File: src/rtl/pc_pkg.sv
// Shared definitions for the next-PC unit: select encoding and default
// architectural vectors.
package pc_pkg;

    typedef enum logic [2:0] {
        SEL_EXC,
        SEL_HOLD,
        SEL_JR,
        SEL_RET,
        SEL_J,
        SEL_BR,
        SEL_SEQ
    } pc_sel_t;

    localparam logic [31:0] DEFAULT_RESET_PC   = 32'h0000_0000;
    localparam logic [31:0] DEFAULT_EXC_VECTOR = 32'h0000_0180;

endpackage

File: src/rtl/ras_stack.sv
// Circular return-address stack. When full, a push overwrites the oldest
// entry; a pop on an empty stack is ignored.
module ras_stack #(
    parameter int XLEN      = 32,
    parameter int RAS_DEPTH = 4
) (
    input  logic            clk,
    input  logic            reset,
    input  logic            push,
    input  logic            pop,
    input  logic [XLEN-1:0] push_data,
    output logic [XLEN-1:0] top_data,
    output logic            empty
);

    localparam int PW = $clog2(RAS_DEPTH);
    localparam int CW = $clog2(RAS_DEPTH + 1);

    logic [XLEN-1:0] mem [RAS_DEPTH];
    logic [PW-1:0]   top;
    logic [CW-1:0]   count;
    logic            pop_eff;
    logic [PW-1:0]   wr_ptr;

    assign empty    = (count == '0);
    assign pop_eff  = pop && !empty;
    assign top_data = mem[top];
    // A simultaneous pop and push replaces the current top in place.
    assign wr_ptr   = pop_eff ? top : top + PW'(1);

    always_ff @(posedge clk or posedge reset) begin
        if (reset) begin
            top   <= '0;
            count <= '0;
        end else if (push && !pop_eff) begin
            top <= top + PW'(1);
            if (count != CW'(RAS_DEPTH))
                count <= count + CW'(1);
        end else if (pop_eff && !push) begin
            top   <= top - PW'(1);
            count <= count - CW'(1);
        end
    end

    always_ff @(posedge clk) begin
        if (push)
            mem[wr_ptr] <= push_data;
    end

endmodule

File: src/rtl/pc_next_unit.sv
// Architectural PC register with fixed-priority next-PC selection,
// exception vectoring, jr alignment check and return-address stack.
module pc_next_unit
    import pc_pkg::*;
#(
    parameter int              XLEN       = 32,
    parameter logic [XLEN-1:0] RESET_PC   = XLEN'(DEFAULT_RESET_PC),
    parameter logic [XLEN-1:0] EXC_VECTOR = XLEN'(DEFAULT_EXC_VECTOR),
    parameter int              RAS_DEPTH  = 4
) (
    input  logic            clk,
    input  logic            reset,
    input  logic            stall,
    input  logic            exception,
    input  logic            branch,
    input  logic [XLEN-1:0] branch_target,
    input  logic            jump,
    input  logic [XLEN-7:0] jump_index,
    input  logic            jump_reg,
    input  logic [XLEN-1:0] reg_target,
    input  logic            call,
    input  logic            ret,
    output logic [XLEN-1:0] pc,
    output logic [XLEN-1:0] pc_plus4,
    output logic            ras_empty,
    output logic            addr_err
);

    pc_sel_t         sel;
    logic [XLEN-1:0] pc_next;
    logic [XLEN-1:0] ras_top;
    logic            ras_push;
    logic            ras_pop;

    assign pc_plus4 = pc + XLEN'(4);
    assign ras_push = call && !stall && !exception;
    assign ras_pop  = ret  && !stall && !exception;

    always_comb begin
        sel = SEL_SEQ;
        if (exception)               sel = SEL_EXC;
        else if (stall)              sel = SEL_HOLD;
        else if (jump_reg)           sel = SEL_JR;
        else if (ret && !ras_empty)  sel = SEL_RET;
        else if (jump)               sel = SEL_J;
        else if (branch)             sel = SEL_BR;
    end

    always_comb begin
        pc_next = pc_plus4;
        case (sel)
            SEL_EXC:  pc_next = EXC_VECTOR;
            SEL_HOLD: pc_next = pc;
            SEL_JR:   pc_next = reg_target & ~XLEN'(3);
            SEL_RET:  pc_next = ras_top;
            SEL_J:    pc_next = {pc_plus4[XLEN-1:XLEN-4], jump_index, 2'b00};
            SEL_BR:   pc_next = branch_target & ~XLEN'(3);
            default:  pc_next = pc_plus4;
        endcase
    end

    always_ff @(posedge clk or posedge reset) begin
        if (reset) begin
            pc       <= RESET_PC;
            addr_err <= 1'b0;
        end else begin
            pc       <= pc_next;
            addr_err <= (sel == SEL_JR) && (reg_target[1:0] != 2'b00);
        end
    end

    ras_stack #(
        .XLEN      (XLEN),
        .RAS_DEPTH (RAS_DEPTH)
    ) u_ras (
        .clk       (clk),
        .reset     (reset),
        .push      (ras_push),
        .pop       (ras_pop),
        .push_data (pc_plus4),
        .top_data  (ras_top),
        .empty     (ras_empty)
    );

endmodule

File: config.mk
export PLATFORM = asap7
export DESIGN_NAME = pc_next_unit
export DESIGN_NICKNAME = d
export VERILOG_FILES = /design/src/rtl/pc_pkg.sv /design/src/rtl/ras_stack.sv /design/src/rtl/pc_next_unit.sv
export SDC_FILE = /design/constraint.sdc
export NUM_CORES = 1
export LEC_CHECK = 0
export BUFFER_PORTS_ARGS = -buffer_cell BUFx3_ASAP7_75t_R
export CORE_ASPECT_RATIO = 0.7
export CORE_MARGIN = 1
export CORE_UTILIZATION = 59
export CORNER = WC
export CTS_BUF_LIST = BUFx8_ASAP7_75t_R
export CTS_CLUSTER_SIZE = 20
export DETAILED_ROUTE_END_ITERATION = 6
export PLACE_DENSITY = 0.87
export RECOVER_POWER = 25
export SYNTH_ARGS = -nofsm -noshare
export SYNTH_HDL_FRONTEND = slang
export SYNTH_SLANG_ARGS = --single-unit
File: constraint.sdc
# times in ps, capacitances in fF
create_clock -name clk -period 780 [get_ports clk]
set_input_delay 39 -clock clk [delete_from_list [all_inputs] [get_ports clk]]
set_output_delay 39 -clock clk [all_outputs]
set_load 2 [all_outputs]
# Yosys cells after proc, flatten, opt, wreduce, memory -nomap -nowiden
# Memories as Yosys holds them, arrays and structs flattened.
# Index checks and enable logic that the tools add are counted.
# W data, S select, Z words.
dict set report op_classes {
  addsub 5
  n_eq_ne 7
  muxes 15
  reduce_logical 19
}
# cell n
set ops {}
lappend ops {{$pmux W32 S6} 1}
lappend ops {{$add A32 B3 Y32 const B} 1}
lappend ops {{$mux W3} 7}
lappend ops {{$mux W2} 5}
lappend ops {{$logic_and A1 B1 Y1} 9}
lappend ops {{$eq A3 B2 Y1 const B} 2}
lappend ops {{$eq A3 B3 Y1 const B} 2}
lappend ops {{$logic_not A3 Y1} 2}
lappend ops {{$logic_not A1 Y1} 5}
lappend ops {{$reduce_bool A2 Y1} 2}
lappend ops {{$add A3 B1 Y3 const B} 1}
lappend ops {{$eq A3 B1 Y1 const B} 1}
lappend ops {{$ne A3 B3 Y1 const B} 1}
lappend ops {{$sub A3 B1 Y3 const B} 1}
lappend ops {{$add A2 B1 Y2 const B} 1}
lappend ops {{$mux W1} 2}
lappend ops {{$ne A2 B2 Y1 const B} 1}
lappend ops {{$reduce_and A2 Y1} 1}
lappend ops {{$sub A2 B1 Y2 const B} 1}
dict set report totals {
  reg_bits 38
  ramBits 128
  input_bits 99
  out_inout_bits 66
  n_memories 1
}
# memory depth word_bits read_ports rd_ports_with_merged_regs write_ports line_no
set mem_list {}
lappend mem_list {u_ras.mem 4 32 1 0 1 ras_stack.sv:19} ;# logic [XLEN-1:0] mem [RAS_DEPTH];

# Depth between registers and ports, before layout
dict set report depth {
  word_depth 9
  depth_mapped 10
}

# Modules after synthesis
# A second synthesis with hierarchy kept.
dict set report unflattened {
  hier_cells 1059
  hier_area_um2 142.476
}
# mod instances cells_per_inst area_each_um2
set by_module_without_submodules {}
lappend by_module_without_submodules {ras_stack 1 706 97.482}
lappend by_module_without_submodules {pc_next_unit 1 353 44.994}

# Least setup slack after synthesis
# Ideal clock, no wire load.
dict set report synth_timing {
  kind {register to register}
  from {register pc[2]}
  to {register pc[25]}
  setup_ps 36.0
  arrival_ps 616.4
  setup_slack_ps 127.7
  path_stages_with_launch 10
  n_path_buf 3
  cell_sequence {DFFASRHQNx1 > BUFx6f > OR5x1 > OR5x1 > BUFx3 > OR4x1 > BUFx3 > OR4x1 > XNOR2x2 > OA222x2}
}
dict set report synth_via {
  elab_chain_len 2
}
# element line_no
set synth_rtl {}
lappend synth_rtl {{start, declared} pc_next_unit.sv:23} ;# output logic [XLEN-1:0] pc,
lappend synth_rtl {{start signal, assigned} pc_next_unit.sv:67} ;# pc <= pc_next;
lappend synth_rtl {{$add A32 B3 Y32} pc_next_unit.sv:35} ;# assign pc_plus4 = pc + XLEN'(4);
lappend synth_rtl {{named net pc_plus4[25]} pc_next_unit.sv:24} ;# output logic [XLEN-1:0] pc_plus4,
lappend synth_rtl {{$pmux W32 S6} pc_next_unit.sv:51} ;# case (sel)
# The timed path passes the listed nets, and every way through them passes these cells.
# A chain may end at the register's enable or synchronous reset.

# Final worst setup path
dict set report layout_timing {
  from {register pc[3]}
  to {output pc_plus4[26]}
}
dict set report layout_via {
  elab_chain_len 1
}
# element line_no
set layout_rtl {}
lappend layout_rtl {{$add A32 B3 Y32} pc_next_unit.sv:35}
lappend layout_rtl {{end, declared} pc_next_unit.sv:24}
# No other way between the ends.

==> run summary <==
Final #Nets: 1260
core area: 213 sq um
Buffers on Ports: 162
aggregate global routing overflow: 0
vias per cell: 7.84
Data arrival, critical path: 707 ps
Resized Gates After CTS: 0
DRC: 0
worst-path cell chain: OR5x1 > OR5x1 > OR4x1 > OR5x1 > XNOR2x2 > BUFx3
cell row count: 45
Adder-Cell Fraction of Synth Area: 0
most frequent cell after synthesis: DFFHQNx1
Final Hold Viols: 0
drt pass-1 iters: 6
commonest cells in the netlist: 128 x DFFHQNx1, 125 x AO21x1, 123 x NAND2x1
Via Count: 9912
Worst Hold Slack: 3.59 ps
Ports: 165
Crit path largest cell delay: 119 ps
ys async rst share: 0.229
Initial DRC Count: 291
Worst-Margin Slew: 294 ps
TritonCTS buffer count: 17
crit start category: flop
VDD IR max: 2.43 mV
mapped cell area: 128 sq um
Final Max Slew Viols: 0
crit-path max FO: 11
H-Tree Depth: 4
Yosys top cell area share: 0.291
Req. time, crit path: 741 ps
starting density of the core: 0.602
Yosys reg bits: 166
area delta synth->final: 15.4%
drt wl/cell: 2.37 um
Simple-Gate Fraction of Synth Area: 0.190
dpl hpwl: 2010 um
Post-CTS Setup Repair Bufs: 0
Crit Path Class: flop to output port
crit end category: output port
cell family with most CP delay: simple AND/OR/NAND/NOR gates
Synth Area per Inst: 0.130 sq um
final period utilization: 0.956
TritonCTS clock tree: done
count of cell types in the netlist: 33
f_max: 1.34 GHz
first-pass GRT wire length: 4650 um
status: completed
slowest cell on the critical path: DFFASRHQNx1
MaxCap Viol Count: 0
Tot GR Track Use: 0.130
Fill cells: 1097
largest net degree at the start of global routing: 114
die height: 14.3 um
hold-fix buffers at CTS: 15
CTS root buffer: BUFx8
Clk Latency, worst-skew pair: 93 ps
slew margin rel.: 0.0819
Leakage: 1.70 uW
gpl congestion: 0.548
Detail Route Antenna Nets: 0
Cells after Synth: 987
largest family of logic cells by synthesized area: compound AO/OA/AOI/OAI gates
layout cell share with drive strength beyond 1: 0.401
vias in the first global route: 9144
ANT cells: 0
final worst path period need: 746 ps
xor/xnor share of the synthesized area: 0.0364
dominant synthesized flop cell: DFFHQNx1
clk_skew: 7.45 ps
min-delay worst type: input port to flop
PwrDens: 6400 nW/um^2
post-synthesis compound-gate area fraction: 0.294
largest area contributor in the netlist: DFFHQNx1
clock buffer depth: 2
setup TNS: 0 ps
buffer and inverter count on the worst path: 1
TritonCTS Sinks: 166
top cells by area, synth: DFFHQNx1 29%, DFFASRHQNx1 11%, AO21x1 8.5%
Final setup viols: 0
Seq/Total Area, Yosys: 0.403
clock-pin slew on the worst setup and hold paths: 28 ps
die area: 281 sq um
RSZ-0062 raised after global routing: false
chip width: 19.6 um
synth warn: 1
total wire length: 3000 um
Worst path most repeated cell: OR5x1
## cell usage in the layout, fill, tap and decap left out, drive strengths merged, types with 2 or more instances in the layout
cell         n
AO222       13
OR3         19
NAND2      123
AND2        29
OR4          8
AO221       29
BUF        209
NAND3        2
OA22         2
INV        111
XNOR2       28
AOI211       2
AND3         8
AOI22        2
OA222        5
OA211       55
AO22         3
OA21        91
OAI21       19
OR2         23
DFFASRHQN   38
TIEHI       38
AO21       125
CKINVDC      2
NOR2        45
DFFHQN     128
OR5          5
AND4         9
## worst register-to-register path, stage delays in order (launching register included)
cell and delay (ps):
DFFASRHQNx1 119, OR5x1 99, OR5x1 99, OR4x1 115
OR5x1 88, XNOR2x2 58, OA222x2 53
## per-layer routing
layer  share of wire  track usage  wire, um
M2              0.37        0.314      1100
M6                 0            0         0
M4              0.15       0.0417       435
M7                 0            0         0
M5             0.031       0.0301        94
M3              0.46        0.248      1370
## state kept, by name, summed over array words and instances, names as in the netlist
register and cells:
u_ras.top 2, u_ras.count 3, pc 32, addr_err 1, u_ras.mem 128
## logic make-up (layout without fill, tap and decap cells)
family,after synthesis,in the layout
compound gates,347,347
xor+xnor,29,29
buf+inv,172,322
flops,166,166
other cells,1,38
simple gates,272,272
## where the power goes
group	switching [uW]	leakage [uW]	internal, uW
clock	77.5	0.0766	65.4
combinational	181	1.15	225
sequential	58.8	0.476	338
## final timing paths
path                                                start                   endpoint  slack [ps]  cells past startpoint
worst max register to register          pc[3]$_DFFE_PP0N_         pc[26]$_DFFE_PP0N_         119                      6
worst min-delay path                       jump_index[14]         pc[16]$_DFFE_PP0N_           4                      3
min in group asynchronous                           reset          pc[0]$_DFFE_PP0P_          40                      4
max in group asynchronous                           reset         pc[27]$_DFFE_PP0N_         543                      5
worst min register to register  u_ras.mem[1][7]$_DFFE_PP_  u_ras.mem[1][7]$_DFFE_PP_          97                      2
worst max-delay path                    pc[3]$_DFFE_PP0N_               pc_plus4[26]          34                      6
## layout make-up
type,count,area (sq um),area share
Timing Repair Buffer,192,16.2,0.110
Clock buffer,17,2.97,0.0201
Tap cell,90,2.62,0.0177
Clock inverter,15,1.72,0.0116
Sequential cell,166,51.7,0.349
Tie cell,38,1.66,0.0112
Multi-Input combinational cell,648,66.8,0.451
Inverter,98,4.32,0.0292
## metrics by stage
| stage | worst slack, ps | area, sq um | utilization | power [uW] | std cells |
|---|---|---|---|---|---|
| floorplan | 128 | 130 | - | 747 | 1024 |
| detailed placement | 129 | 143 | 0.669 | 806 | 1217 |
| global placement | 136 | 143 | 0.669 | 799 | 1217 |
| CTS | 41.2 | 148 | 0.696 | 946 | 1264 |
| finish | 34.1 | 148 | 0.694 | 947 | 1264 |
| global route | 20.1 | 148 | 0.694 | 978 | 1264 |
Power figures use the tool's default switching activity.
